## src/rtl/run_ctrl_if.sv

```systemverilog
// run_ctrl_if: host RAM load/dump port of run_ctrl.
// master = host side (req/we/addr/wdata out; gnt/rdata/rvalid in); slave = run_ctrl.
interface run_ctrl_if #(
  parameter int ADDR_W = 8,
  parameter int DATA_W = 8
);
  logic              host_req;
  logic              host_we;
  logic [ADDR_W-1:0] host_addr;
  logic [DATA_W-1:0] host_wdata;
  logic              host_gnt;
  logic [DATA_W-1:0] host_rdata;
  logic              host_rvalid;

  modport master (
    output host_req, host_we, host_addr, host_wdata,
    input  host_gnt, host_rdata, host_rvalid
  );

  modport slave (
    input  host_req, host_we, host_addr, host_wdata,
    output host_gnt, host_rdata, host_rvalid
  );
endinterface

```

## src/rtl/run_ctrl.sv

```systemverilog
// run_ctrl: launches a core run, arbitrates the shared data RAM between
// host (idle/done) and core (run), counts run cycles.
// Ports: clk, rst_n (sync, active low); go; host (run_ctrl_if.slave);
//   core_start/core_halt; core_mem_*; ram_* shared RAM port;
//   busy, done, instr_count, timeout status.
// Optional watchdog: define RUN_CTRL_CYCLE_LIMIT_EN.
module run_ctrl #(
  parameter int          ADDR_W      = 8,
  parameter int          DATA_W      = 8,
  parameter int          CNT_W       = 16,
  parameter int unsigned CYCLE_LIMIT = 16'hFFFF
) (
  input  logic              clk,
  input  logic              rst_n,
  input  logic              go,
  run_ctrl_if.slave         host,
  output logic              core_start,
  input  logic              core_halt,
  input  logic              core_mem_read,
  input  logic              core_mem_write,
  input  logic [ADDR_W-1:0] core_addr,
  input  logic [DATA_W-1:0] core_din,
  output logic              ram_read,
  output logic              ram_write,
  output logic [ADDR_W-1:0] ram_addr,
  output logic [DATA_W-1:0] ram_din,
  input  logic [DATA_W-1:0] ram_dout,
  output logic              busy,
  output logic              done,
  output logic [CNT_W-1:0]  instr_count,
  output logic              timeout
);

  typedef enum logic [1:0] {
    IDLE, START, RUN, DONE
  } state_e;

  state_e            state_q, state_d;
  logic [CNT_W-1:0]  cnt_q, cnt_d;
  logic [DATA_W-1:0] rdata_q, rdata_d;
  logic              rvalid_q, rvalid_d;
  logic              host_slot;
  logic              gnt;
  logic              hrd;
  logic              launch;
  logic              wd_hit;
  logic              core_own;

  assign host_slot = (state_q == IDLE) ||
                     (state_q == DONE);
  // go beats a simultaneous host request
  assign gnt    = rst_n & host.host_req &
                  host_slot & ~go;
  assign hrd    = gnt & ~host.host_we;
  assign launch = host_slot & go;

`ifdef RUN_CTRL_CYCLE_LIMIT_EN
  localparam logic [CNT_W-1:0] LIMIT =
    CNT_W'(CYCLE_LIMIT);

  logic to_q, to_d;

  assign wd_hit = (cnt_q == LIMIT);

  always_comb begin
    to_d = to_q;
    if (launch)
      to_d = 1'b0;
    else if (state_q == RUN && !core_halt && wd_hit)
      to_d = 1'b1;
  end

  always_ff @(posedge clk) begin
    if (!rst_n) to_q <= 1'b0;
    else        to_q <= to_d;
  end

  assign timeout = to_q;
`else
  logic unused_limit;

  assign unused_limit = ^CYCLE_LIMIT;
  assign wd_hit  = 1'b0;
  assign timeout = 1'b0;
`endif

  always_comb begin
    state_d = state_q;
    cnt_d   = cnt_q;
    unique case (state_q)
      IDLE, DONE: begin
        if (go) begin
          state_d = START;
          cnt_d   = '0;
        end
      end
      START: state_d = RUN;
      RUN: begin
        if (core_halt)
          state_d = DONE;
        else if (wd_hit)
          state_d = DONE;
        else if (cnt_q != '1)
          cnt_d = cnt_q + 1'b1;
      end
    endcase
  end

  assign rdata_d  = hrd ? ram_dout : rdata_q;
  assign rvalid_d = hrd;

  always_ff @(posedge clk) begin
    if (!rst_n) begin
      state_q  <= IDLE;
      cnt_q    <= '0;
      rdata_q  <= '0;
      rvalid_q <= 1'b0;
    end else begin
      state_q  <= state_d;
      cnt_q    <= cnt_d;
      rdata_q  <= rdata_d;
      rvalid_q <= rvalid_d;
    end
  end

  assign core_own = rst_n & (state_q == RUN);

  always_comb begin
    ram_read  = 1'b0;
    ram_write = 1'b0;
    ram_addr  = '0;
    ram_din   = '0;
    unique case (1'b1)
      core_own: begin
        ram_read  = core_mem_read;
        ram_write = core_mem_write;
        ram_addr  = core_addr;
        ram_din   = core_din;
      end
      gnt: begin
        ram_read  = ~host.host_we;
        ram_write = host.host_we;
        ram_addr  = host.host_addr;
        ram_din   = host.host_wdata;
      end
      default: ;
    endcase
  end

  assign core_start       = rst_n & (state_q == START);
  assign busy             = (state_q == START) ||
                            (state_q == RUN);
  assign done             = (state_q == DONE);
  assign instr_count      = cnt_q;
  assign host.host_gnt    = gnt;
  assign host.host_rdata  = rdata_q;
  assign host.host_rvalid = rvalid_q;

endmodule

```

## src/flat_wrapper.sv

```systemverilog
// flat-port wrapper written by rule: the top's interface ports become plain ports
module run_ctrl_flat 
#(
  parameter int          ADDR_W      = 8,
  parameter int          DATA_W      = 8,
  parameter int          CNT_W       = 16,
  parameter int unsigned CYCLE_LIMIT = 16'hFFFF
)
  (clk, rst_n, go, core_start, core_halt, core_mem_read, core_mem_write, core_addr, core_din, ram_read, ram_write, ram_addr, ram_din, ram_dout, busy, done, instr_count, timeout, host_host_req, host_host_we, host_host_addr, host_host_wdata, host_host_gnt, host_host_rdata, host_host_rvalid);
  run_ctrl_if #(.ADDR_W(ADDR_W), .DATA_W(DATA_W)) host_i ();
  input  logic clk;
  input  logic rst_n;
  input  logic go;
  output logic core_start;
  input  logic core_halt;
  input  logic core_mem_read;
  input  logic core_mem_write;
  input  logic [ADDR_W-1:0] core_addr;
  input  logic [DATA_W-1:0] core_din;
  output logic ram_read;
  output logic ram_write;
  output logic [ADDR_W-1:0] ram_addr;
  output logic [DATA_W-1:0] ram_din;
  input  logic [DATA_W-1:0] ram_dout;
  output logic busy;
  output logic done;
  output logic [CNT_W-1:0] instr_count;
  output logic timeout;
  input wire logic [$bits(host_i.host_req)-1:0] host_host_req;
  input wire logic [$bits(host_i.host_we)-1:0] host_host_we;
  input wire logic [$bits(host_i.host_addr)-1:0] host_host_addr;
  input wire logic [$bits(host_i.host_wdata)-1:0] host_host_wdata;
  output wire logic [$bits(host_i.host_gnt)-1:0] host_host_gnt;
  output wire logic [$bits(host_i.host_rdata)-1:0] host_host_rdata;
  output wire logic [$bits(host_i.host_rvalid)-1:0] host_host_rvalid;
  assign host_i.host_req = host_host_req;
  assign host_i.host_we = host_host_we;
  assign host_i.host_addr = host_host_addr;
  assign host_i.host_wdata = host_host_wdata;
  assign host_host_gnt = host_i.host_gnt;
  assign host_host_rdata = host_i.host_rdata;
  assign host_host_rvalid = host_i.host_rvalid;
  run_ctrl #(.ADDR_W(ADDR_W), .DATA_W(DATA_W), .CNT_W(CNT_W), .CYCLE_LIMIT(CYCLE_LIMIT)) u_core (.clk(clk), .rst_n(rst_n), .go(go), .host(host_i), .core_start(core_start), .core_halt(core_halt), .core_mem_read(core_mem_read), .core_mem_write(core_mem_write), .core_addr(core_addr), .core_din(core_din), .ram_read(ram_read), .ram_write(ram_write), .ram_addr(ram_addr), .ram_din(ram_din), .ram_dout(ram_dout), .busy(busy), .done(done), .instr_count(instr_count), .timeout(timeout));
endmodule
```

## config.mk

```make
export PLATFORM = asap7
export DESIGN_NAME = run_ctrl_flat
export DESIGN_NICKNAME = d
export VERILOG_FILES = /design/src/rtl/run_ctrl_if.sv /design/src/rtl/run_ctrl.sv /design/src/flat_wrapper.sv
export SDC_FILE = /design/constraint.sdc
export NUM_CORES = 1
export LEC_CHECK = 0
export BUFFER_PORTS_ARGS = -buffer_cell BUFx2_ASAP7_75t_R
export CORE_ASPECT_RATIO = 1.75
export CORE_MARGIN = 2
export CORE_UTILIZATION = 40
export CORNER = TC
export CTS_CLUSTER_DIAMETER = 15
export DETAILED_ROUTE_END_ITERATION = 16
export PLACE_DENSITY = 0.71
export SLEW_MARGIN = 20
export SYNTH_ARGS = -nofsm -noshare
export SYNTH_HDL_FRONTEND = slang
export SYNTH_SLANG_ARGS = --single-unit
```

## constraint.sdc

```tcl
# times in ps, capacitances in fF
create_clock -name clk -period 440 [get_ports clk]
set_input_delay 22 -clock clk [delete_from_list [all_inputs] [get_ports clk]]
set_output_delay 22 -clock clk [all_outputs]
set_load 0.5 [all_outputs]
```

After elaboration in Yosys (flattened, before gate mapping)
Cells that the tools add are included.
{ "classes": {"addsub": 1, "n_eq_ne": 8, "n_mux": 11, "n_bitwise": 8, "n_reduce_logical": 7} }
{ "op_table": {"columns": ["cell", "count"], "rows": [
  ["2-to-1 mux 16 bit", 3],
  ["case mux 16 bit (2 select lines)", 1],
  ["case mux 8 bit (2 select lines)", 2],
  ["adder 16 x 1 -> 16 bit (second input constant)", 1],
  ["inequality test 16 bit (second input constant)", 1],
  ["AND 1 bit", 6],
  ["inequality test 2 bit (second input constant)", 3],
  ["case mux 2 bit (3 select lines)", 1],
  ["equality test 2 bit (second input constant)", 2],
  ["2-to-1 mux 2 bit", 2],
  ["case mux 1 bit (2 select lines)", 2],
  ["AND reduction 4 bit", 1],
  ["equality test 2 x 1 -> 1 bit (second input constant)", 1],
  ["logical NOT 2 bit", 1],
  ["logical OR 1 bit", 2],
  ["inequality test 2 x 1 -> 1 bit (second input constant)", 1],
  ["NOT 1 bit", 2],
  ["AND reduction 2 bit", 1],
  ["nonzero test 2 bit", 1],
  ["OR reduction 2 bit", 1]
]} }
{ "totals": {"regBits": 27, "input_bits": 48, "out_inout_bits": 48, "word_cells": 39} }

Logic depth before layout (Yosys ltp)
Gate-level depths: netlist (run 1).
{ "depth": {"ltp_word": 5, "depth_mapped": 8, "ltp_nobuf": 6} }

Worst setup path before layout (run 1)
Ideal clock, no wire load.
{ "synth_timing": {"path_type": "register to register", "startpoint": "register u_core.cnt_q[9], in the netlist u_core.instr_count[9]", "endpoint": "register u_core.cnt_q[4], in the netlist u_core.instr_count[4]", "setup_ps": 17.4, "arrival_time_ps": 262.6, "required_ps": 422.6, "path_slack_ps": 160.0, "stages_incl_launch_ff": 8, "path_buffers": 1, "synth_period_minus_slack_ps": 280.0, "cell_sequence": "DFFHQNx1 > OR4x1 > OR5x1 > NOR2x1 > AO21x2 > BUFx12f > AO22x2 > OA21x2"} }
{ "synth_between": {"elab_chain_len": 3} }
{ "synth_rtl": {"columns": ["element", "line_no", "text"], "rows": [
  ["from (decl)", "run_ctrl.sv:39", "logic [CNT_W-1:0] cnt_q, cnt_d;"],
  ["from (signal assigned)", "run_ctrl.sv:120", "cnt_q <= cnt_d;"],
  ["inequality test 16 bit", "run_ctrl.sv:103", "else if (cnt_q != '1)"],
  ["inequality test 2 x 1 -> 1 bit (no line)", null, null],
  ["AND reduction 4 bit (no line)", null, null]
]} }
Every way passes these cells.
A chain may end at the register's enable or synchronous reset.

Worst setup path in the final report (run 1)
{ "layout_timing": {"startpoint": "register u_core.state_q[1]", "endpoint": "output port ram_read"} }
{ "layout_between": {"elab_chain_len": 5, "word_cells_on_any_way": 8, "classes_between": "2 x eq/ne; 1 x mux; 3 x bitwise; 2 x reduce/logical"} }
{ "layout_rtl": {"columns": ["element", "line_no", "text"], "rows": [
  ["from (decl)", "run_ctrl.sv:38", "state_e state_q, state_d;"],
  ["from (signal assigned)", "run_ctrl.sv:119", "state_q <= state_d;"],
  ["equality test 2 bit or logical NOT 2 bit (tied branches)", "run_ctrl.sv:50, run_ctrl.sv:49", null],
  ["logical OR 1 bit", "run_ctrl.sv:49", "assign host_slot = (state_q == IDLE) ||"],
  ["AND 1 bit", "run_ctrl.sv:52", "assign gnt = rst_n & host.host_req &"],
  ["AND 1 bit", "run_ctrl.sv:53", "host_slot & ~go;"],
  ["case mux 1 bit (2 select lines) (*)", "run_ctrl.sv:133", "unique case (1'b1)"],
  ["to (decl)", "flat_wrapper.sv:20", "output logic ram_read;"]
]} }
Mark *: on every way between the ends. The rest lies on a longest branch, timed or not.

==> qor.yml, run 1 <==
status: "completed"
fp-row-count: 36
critPathKind: "reg2out"
start_kind: "flop"
design_power_total_mw: 0.151
globalplace.congestion: 0.526
detail-route-antenna-nets: 0
grt-ovfl-total: 0
insertion_delay_ps: 52
route.detailed.wl_per_inst_um: 1.92
fp.coreArea_sq_um: 55.1
wl_m2_um: 222
clock_path_buffers: 2
setup_slack_ps: 56.7
finalCritPeriodShare_pct: 87.1
cts_htree_levels: 1
yosysWarnings: 1
crit_path_end_kind: "output pin"
achievable-frequency_ghz: 2.61
synth_async_sr_flop_share_pct: 0
areaGrowthSynthToFinish_pct: 38.0
wl_m4_um: 67
power.density_cell_area_nw_per_um2: 4730
maxCapViolations: 0
drc: 0
grtUsageTotal_pct: 5.96
finalSetupViolations: 0
netlist_instances: 194
rsz0062_at_grt: "false"
hold_path_class: "in2reg"
cts_inserted_buffers: 3
fin_crit_ps: 383
floorplan.die.width_um: 9.74
dp_hpwl_um: 571
cp.arrival_ps: 361
vias: 2155
drt_pass1_iterations: 4
initialDrtViolationCount: 43
wire_length_of_the_first_global_routing_pass_um: 1080
totalWireLength_um: 691
dp_worst_setup_slack_ps: 118
die-height_um: 14.0
timing_worst_slew_pin_value_ps: 135
post_synth.cell_area_avg_sq_um: 0.119
synth_area_leaders: "DFFHQNx1_ASAP7_75t_R, AO32x1_ASAP7_75t_R, AO21x1_ASAP7_75t_R"
vias_per_inst: 6.00
clock_slew_at_the_register_clock_pins_of_the_worst_setup_and_hold_paths_ps: 44
io_buffers: 94
initial_core_util_pct: 41.8
antenna_cells: 0
cts_tree: "done"
m3_length_um: 340
postSynth.topFlopCell: "DFFHQNx1_ASAP7_75t_R"
timing_hold_violations_final: 0
drive_above_1_share_pct: 48.8
area_of_the_mapped_netlist_sq_um: 23.1
synth_seq_cells: 27
peakVddDrop_mv: 2.46
boundaryPins: 96
synth_top_area_cell: "DFFHQNx1_ASAP7_75t_R"
mappedNetlistNets: 242
crit_fanout: 14
num-fill-cells: 326
synth_seq_area_share_pct: 34.2
setup_tns_ps: 0
clk_root_buffer_cell: "BUFx2_ASAP7_75t_R"
final_max_slew_viols: 0
final_net_count: 336
first_global_vias: 2135
synth_cell_type_count: 33
netlist.area_leader.share_pct: 34.2
total_leakage_power_nw: 29.7
critical_path_required_ps: 418
die_footprint_sq_um: 137
tritoncts_num_sinks: 27
finClkSkew_ps: 5.31
pin_count_of_the_biggest_net_entering_global_routing: 43
slew-limit-headroom_pct: 57.7
[flip-flops by register name (all words and copies together) (netlist names)]
signal	count
u_core.instr_count	16
u_core.host.host_rdata	8
u_core.state_q	2
u_core.host.host_rvalid	1
[power breakdown]
part	internal (mW)	switching (mW)	total, mW
combinational	0.0192	0.0167	0.0359
clock	0.0166	0.0218	0.0384
sequential	0.0742	0.00199	0.0762
total	0.110	0.0405	0.151
[cells in the mapped netlist, types with 4 or more instances]
cell,number
OA211x2_ASAP7_75t_R,10
BUFx2_ASAP7_75t_R,9
INVx1_ASAP7_75t_R,33
OR4x1_ASAP7_75t_R,4
OR3x1_ASAP7_75t_R,6
NAND2x1_ASAP7_75t_R,8
OA21x2_ASAP7_75t_R,5
NOR2x1_ASAP7_75t_R,8
AND3x1_ASAP7_75t_R,5
AO21x1_ASAP7_75t_R,20
AO32x1_ASAP7_75t_R,20
OR2x2_ASAP7_75t_R,6
DFFHQNx1_ASAP7_75t_R,27
[logic make-up after synthesis]
group	after synthesis	synth area share [%]
flops	27	34.2
xor+xnor	2	1.39
other cells	1	0.190
buf+inv	48	12.2
compound gates	69	33.0
simple gates	47	19.0
[metal layers]
metal	global-route usage, %	share of wire (%)	up-vias
M1	-	-	877
M2	10.9	32	1072
M3	12.2	49	147
M4	2.41	9.7	59
M5	3.50	8.8	0
M6	0	0	0
M7	0	0	-
[critical path, stage by stage, from the launching register on]
cell and delay (ps):
DFFHQNx1_ASAP7_75t_R 91, XOR2x2_ASAP7_75t_R 45, INVx1_ASAP7_75t_R 9, AND4x1_ASAP7_75t_R 64, NAND2x1_ASAP7_75t_R 47, INVx3_ASAP7_75t_R 15, AO21x1_ASAP7_75t_R 17, BUFx2_ASAP7_75t_R 18
[worst paths after layout]
| kind | startpoint | to | slack (ps) | depth (start not counted) |
|---|---|---|---|---|
| max | u_core.state_q[1] | ram_read | 57 | 7 |
| min reg2reg | u_core.instr_count[12] | u_core.instr_count[12] | 56 | 1 |
| max reg2reg | u_core.state_q[1] | u_core.host.host_rdata[2] | 123 | 6 |
| min | go | u_core.state_q[1] | 5 | 3 |
[through the flow]
step                hold WS, ps  cell area (sq um)  instances  util (%)
floorplan                  31.6               23.1        194         -
global placement           57.0               30.8        347      55.9
detailed placement         57.7               30.8        347      55.9
CTS                        3.32               31.8        359      57.7
global route              0.952               31.8        359      57.7
finish                     5.05               31.8        359      57.7
[cell usage in the layout, fill, tap and decap left out, drive strengths merged, types with 6 or more instances in the layout]
cell type and instances:
NOR2 8, OA211 10, OR2 7, NAND2 8, OR3 6, AO21 23, DFFHQN 27, INV 34
BUF 107, AO32 20
[timing repair]
action / in CTS / in global routing
gates resized for setup: 0 / 0
endpoints found under the hold margin: 8 / 0
setup buffers: 0 / 0
hold buffers: 8 / 0
[cell type report]
cell class                      count  area [sq um]  area share [%]
Sequential cell                    27          7.87            24.8
Timing Repair Buffer              103          7.52            23.7
Tie cell                            1        0.0437           0.138
Tap cell                           72          2.10            6.60
Inverter                           34          1.52            4.77
Clock buffer                        4         0.423            1.33
Multi-Input combinational cell    118          12.3            38.7
Note: power is estimated with default switching activity, not from simulation.
==> run 2: changes to the inputs <==
--- a/config.mk
+++ b/config.mk
@@ -12,7 +12,7 @@
 export CORNER = TC
 export CTS_CLUSTER_DIAMETER = 15
 export DETAILED_ROUTE_END_ITERATION = 16
-export PLACE_DENSITY = 0.71
+export PLACE_DENSITY_LB_ADDON = 0.15
 export SLEW_MARGIN = 20
 export SYNTH_ARGS = -nofsm -noshare
 export SYNTH_HDL_FRONTEND = slang
==> run 2 against run 1 <==
Global-route usage up 0.30 points. Critical path depth down 1. Design area down 0.41%. Clock-buffer cell count unchanged. Register-to-register slack better by 4 ps. Clock skew down 0.44 ps. Flip-flop and latch count unchanged.
==> qor.yml, run 2 (synthesis results as in run 1) <==
design_power_total_mw: 0.143  # -4.9%
route.detailed.wl_per_inst_um: 2.00  # +4.1%
floorplan.die.width_um: 9.74  # unchanged
crit_slowest_cell: "DFFHQNx1_ASAP7_75t_R"
initial_core_util_pct: 41.8  # unchanged
globalplace.congestion: 0.508  # -3.5%
initialDrtViolationCount: 27  # -37%
crit_path_max_incr_delay_ps: 92  # about the same
vias_per_inst: 6.24  # +3.9%
antenna_cells: 0  # unchanged
areaGrowthSynthToFinish_pct: 37.4
achievable-frequency_ghz: 2.77  # +6.3%
dp.cells: 347  # unchanged
grt-ovfl-total: 0  # unchanged
hold_path_class: "in2reg"
cp.arrival_ps: 339  # -23 ps
finish.cell_count_without_fillers: 359  # unchanged
layout_commonest_cell: "BUFx2_ASAP7_75t_R"
cts_htree_levels: 1  # unchanged
rsz0062_at_grt: "false"
status: "completed"
pin_count_of_the_biggest_net_entering_global_routing: 43  # unchanged
cts_resized: 0  # unchanged
boundaryPins: 96  # unchanged
num-fill-cells: 330  # +1.2%
drc: 0  # unchanged
insertion_delay_ps: 52  # about the same
slew-limit-headroom_pct: 56.0  # -1.7 points
fp.coreArea_sq_um: 55.1  # unchanged
clock_slew_at_the_register_clock_pins_of_the_worst_setup_and_hold_paths_ps: 45  # about the same
finClkSkew_ps: 4.87  # -0.439 ps
wl_m2_um: 256  # +15%
finalSetupViolations: 0  # unchanged
dp_hpwl_um: 571  # about the same
critical_path_required_ps: 418  # about the same
power.density_cell_area_nw_per_um2: 4520  # -4.5%
final_net_count: 336  # unchanged
area.sequential_sq_um: 7.87  # unchanged
maxCapViolations: 0  # unchanged
drive_above_1_share_pct: 48.8  # unchanged
crit_path_end_kind: "output pin"
critPathKind: "reg2out"
crit_fanout: 26  # +12
start_kind: "flop"
detail-route-antenna-nets: 0  # unchanged
timing_worst_slew_pin_value_ps: 141  # +5.35 ps
worst_path_dominant_cell_family: "flip-flops"
wl_m4_um: 63  # -6.0%
fp-row-count: 36  # unchanged
first_global_vias: 2144  # +0.42%
totalWireLength_um: 719  # +4.1%
timing_hold_violations_final: 0  # unchanged
clk_root_buffer_cell: "BUFx2_ASAP7_75t_R"
setup_tns_ps: 0  # unchanged
multiInputGateArea_sq_um: 12.3  # unchanged
m3_length_um: 343  # +0.88%
path_buf_inv: 3  # unchanged
clock_path_buffers: 2  # unchanged
vias: 2239  # +3.9%
die-height_um: 14.0  # unchanged
cts_inserted_buffers: 3  # unchanged
cts_tree: "done"
io_buffers: 94  # unchanged
die_footprint_sq_um: 137  # unchanged
fin_crit_ps: 361  # -22.8 ps
final_max_slew_viols: 0  # unchanged
finalCritPeriodShare_pct: 81.9  # -5.2 points
largest_register_ffs: 16  # unchanged
drt_pass1_iterations: 4  # unchanged
wire_length_of_the_first_global_routing_pass_um: 1130  # +4.4%
peakVddDrop_mv: 2.36  # -4.0%
layout_common_cells: "BUFx2_ASAP7_75t_R, INVx1_ASAP7_75t_R, DFFHQNx1_ASAP7_75t_R"
total_leakage_power_nw: 29.5  # -0.80%
grtUsageTotal_pct: 6.26  # +0.30 points
tritoncts_num_sinks: 27  # unchanged
path_cells: "XOR2x2, INVx1, AND4x1, BUFx3, AO32x1, BUFx2"
-- run 2: changes by cell type in the layout (fill, tap and decap cells not counted) --
cell / before / now
BUFx10_ASAP7_75t_R: 1 / 0
BUFx2_ASAP7_75t_R: 105 / 106
-- run 2: metal layers --
layer	GRT usage, %	part of all wire [%]	vias to the layer above
M1	-	-	877
M6	0	0	0
M4	2.61	8.8	53
M3	12.8	48	149
M5	3.00	7.6	0
M7	0	0	-
M2	12.0	36	1160
-- run 2: worst reg2reg max path, stage by stage (launching register included) --
cell and delay (ps):
DFFHQNx1_ASAP7_75t_R 91, INVx1_ASAP7_75t_R 36, OR5x1_ASAP7_75t_R 55, NOR2x1_ASAP7_75t_R 13
AO21x2_ASAP7_75t_R 44, AO22x1_ASAP7_75t_R 42, OA21x2_ASAP7_75t_R 23
-- run 2: area by class of cell --
cell class / count / area share [%]
well taps: 72 / 6.63
clock buffers: 4 / 0.921
flip-flops and latches: 27 / 24.9
tie cells: 1 / 0.138
inverters: 34 / 4.79
multi-input cells: 118 / 38.9
repair buffers: 103 / 23.8
-- run 2: report_power, final --
| part | switching (mW) | internal [mW] |
|---|---|---|
| combinational | 0.0171 | 0.0192 |
| clock | 0.0213 | 0.00933 |
| sequential | 0.00202 | 0.0742 |
-- run 2: final timing paths --
| check | start | end | slack, ps | cells after the start |
|---|---|---|---|---|
| min reg2reg | u_core.instr_count[2] | u_core.instr_count[2] | 58 | 1 |
| max | u_core.state_q[1] | ram_addr[3] | 79 | 6 |
| max reg2reg | u_core.state_q[0] | u_core.instr_count[5] | 127 | 6 |
| min | go | u_core.state_q[1] | 5 | 3 |
-- run 2: through the flow --
stage          worst slack [ps]  hold WS, ps  instance area, sq um  util, %
6_report                   79.4         4.90                  31.7     57.5
5_1_grt                    69.3         3.73                  31.7     57.5
4_1_cts                    82.9         5.53                  31.7     57.5
3_5_place_dp                135         58.0                  30.8     55.9
3_3_place_gp                138         57.7                  30.8     55.9
2_1_floorplan               160         31.6                  23.1        -
-- run 2: repair_timing --
| action | 4_1_cts | 5_1_grt |
|---|---|---|
| endpoints found under the hold margin | 8 | 0 |
| setup buffers | 0 | 0 |
| hold buffers | 8 | 0 |
==> run 3: changes to the inputs <==
==> constraint.sdc (replaced) <==
# times in ps, capacitances in fF
create_clock -name clk -period 322 [get_ports clk]
set_input_delay 16.1 -clock clk [delete_from_list [all_inputs] [get_ports clk]]
set_output_delay 16.1 -clock clk [all_outputs]
set_load 0.5 [all_outputs]
==> run 3 against run 2 <==
Flip-flop and latch count did not move. First-iteration DRC count rose by 74%. Wire length up 1.8%. Register-to-register slack worse by 100 ps. Design area is 3.9% higher. Global-route usage is essentially flat. Power increased by 40%. Utilization rose by 2.2 points. Combinational power up 54%. Clock-buffer cell count is the same. Critical path type unchanged. Highest routed layer unchanged.
==> qor.yml, run 3 (synthesis results as in run 1) <==
io_buffers: 94  # unchanged
tritoncts_num_sinks: 27  # unchanged
finalSetupViolations: 0  # unchanged
num-fill-cells: 342  # +3.6%
cp.arrival_ps: 297  # -42 ps
status: "completed"
dp_worst_setup_slack_ps: 28.1  # -107 ps
first_global_vias: 2096  # -2.2%
fp.coreArea_sq_um: 55.1  # unchanged
final_net_count: 347  # +3.3%
largest_register_ffs: 16  # unchanged
timing_hold_violations_final: 0  # unchanged
totalWireLength_um: 732  # +1.8%
route.detailed.wl_per_inst_um: 1.98  # -1.2%
crit_fanout: 6  # -77%
drt_pass1_iterations: 3  # -1
vias_per_inst: 6.11  # -2.1%
die-height_um: 14.0  # unchanged
pin_count_of_the_biggest_net_entering_global_routing: 27  # -37%
final_max_slew_viols: 0  # unchanged
peakVddDrop_mv: 4.06  # +72%
cts_inserted_buffers: 3  # unchanged
start_kind: "flop"
antenna_cells: 0  # unchanged
detail-route-antenna-nets: 0  # unchanged
grtUsageTotal_pct: 6.26  # about the same
critPathKind: "reg2out"
wl_m4_um: 70  # +11%
areaGrowthSynthToFinish_pct: 42.8
crit_path_end_kind: "output pin"
area.sequential_sq_um: 7.89  # +0.19%
boundaryPins: 96  # unchanged
maxCapViolations: 0  # unchanged
critical_path_required_ps: 306  # -112 ps
finish.cell_count_without_fillers: 370  # +3.1%
dp.cells: 351  # +1.2%
slew-limit-headroom_pct: 74.8  # +19 points
drive_above_1_share_pct: 52.0  # +3.2 points
clk_root_buffer_cell: "BUFx2_ASAP7_75t_R"
power.density_cell_area_nw_per_um2: 6090  # +35%
finalCritPeriodShare_pct: 97.1
fin_crit_ps: 313
multiInputGateArea_sq_um: 12.4  # +0.59%
cts_tree: "done"
initial_core_util_pct: 41.8  # unchanged
drc: 0  # unchanged
fp-row-count: 36  # unchanged
hold_path_class: "in2reg"
top_layer: "M5"
die_footprint_sq_um: 137  # unchanged
wire_length_of_the_first_global_routing_pass_um: 1120  # -1.3%
grt-ovfl-total: 0  # unchanged
finClkSkew_ps: 4.93  # +0.0631 ps
clock_path_buffers: 2  # unchanged
cts_htree_levels: 1  # unchanged
dp_hpwl_um: 589  # +3.2%
rsz0062_at_grt: "false"
layout_common_cells: "BUFx2_ASAP7_75t_R, INVx1_ASAP7_75t_R, DFFHQNx1_ASAP7_75t_R"
globalplace.congestion: 0.507  # -0.22%
floorplan.die.width_um: 9.74  # unchanged
initialDrtViolationCount: 47  # +74%
setup_slack_ps: 9.25  # -70.2 ps
layout_commonest_cell: "BUFx2_ASAP7_75t_R"
vias: 2259  # +0.89%
design_power_total_mw: 0.200  # +40%
m3_length_um: 354  # +3.2%
insertion_delay_ps: 52  # about the same
achievable-frequency_ghz: 3.20
timing_worst_slew_pin_value_ps: 80.8  # -60.0 ps
clock_slew_at_the_register_clock_pins_of_the_worst_setup_and_hold_paths_ps: 43  # about the same
total_leakage_power_nw: 31.9  # +8.2%
wl_m2_um: 244  # -4.7%
==> run 3: changes by cell type in the layout (fill, tap and decap cells not counted), sizes merged <==
| cell | delta |
|---|---|
| BUF | +11 |
==> run 3: repair_timing <==
item / 4_1_cts / 5_1_grt
gates cloned: 0 / 1
setup buffers: 1 / 4
pin swaps: 0 / 2
endpoints found under the hold margin: 9 / 0
gates resized for setup: 1 / 10
setup endpoints to repair: 18 / 18
hold buffers: 9 / 0
==> run 3: layout make-up <==
cell class,instances,area share [%]
Multi-Input combinational cell,118,37.7
Timing Repair Buffer,114,26.3
Sequential cell,27,24.0
Tap cell,72,6.38
Inverter,34,4.65
Clock buffer,4,0.886
Tie cell,1,0.133
==> run 3: critical path: stages (launching register included) <==
cell and delay (ps):
DFFHQNx1_ASAP7_75t_R 64, BUFx6f_ASAP7_75t_R 23, XOR2x2_ASAP7_75t_R 28, INVx2_ASAP7_75t_R 7, AND4x2_ASAP7_75t_R 47, BUFx3_ASAP7_75t_R 30, AO32x1_ASAP7_75t_R 27, BUFx2_ASAP7_75t_R 18
==> run 3: path summary, 6_finish.rpt <==
kind	from	endpoint	slack, ps	depth (start not counted)
setup / recovery	u_core.state_q[0]	ram_write	9	7
hold / removal	core_halt	u_core.state_q[0]	3	4
setup reg to reg	u_core.instr_count[10]	u_core.instr_count[15]	24	6
hold reg to reg	u_core.instr_count[12]	u_core.instr_count[12]	57	1
==> run 3: metrics by stage <==
step / setup TNS (ps) / utilization (%) / instance area (sq um) / hold slack, ps
after floorplan: 0 / - / 23.1 / 25.7
after global placement: 0 / 56.5 / 31.1 / 52.1
after detailed placement: 0 / 56.5 / 31.1 / 52.2
after CTS: -51.0 / 58.4 / 32.2 / 1.83
after global routing: 0 / 59.7 / 32.9 / 1.56
final: 0 / 59.7 / 32.9 / 2.76
==> run 3: power by group <==
part           switching (mW)  leakage [nW]  internal, mW  total, mW
clock network          0.0292         0.273        0.0127     0.0420
logic                  0.0262          25.7        0.0297     0.0560
registers             0.00108          5.99         0.101      0.103
==> run 3: layer usage <==
metal | vias to the layer above | global-route usage [%]
M1 | 899 | -
M2 | 1143 | 12.1
M3 | 162 | 12.4
M4 | 55 | 2.64
M5 | 0 | 3.38
M6 | 0 | 0
M7 | - | 0
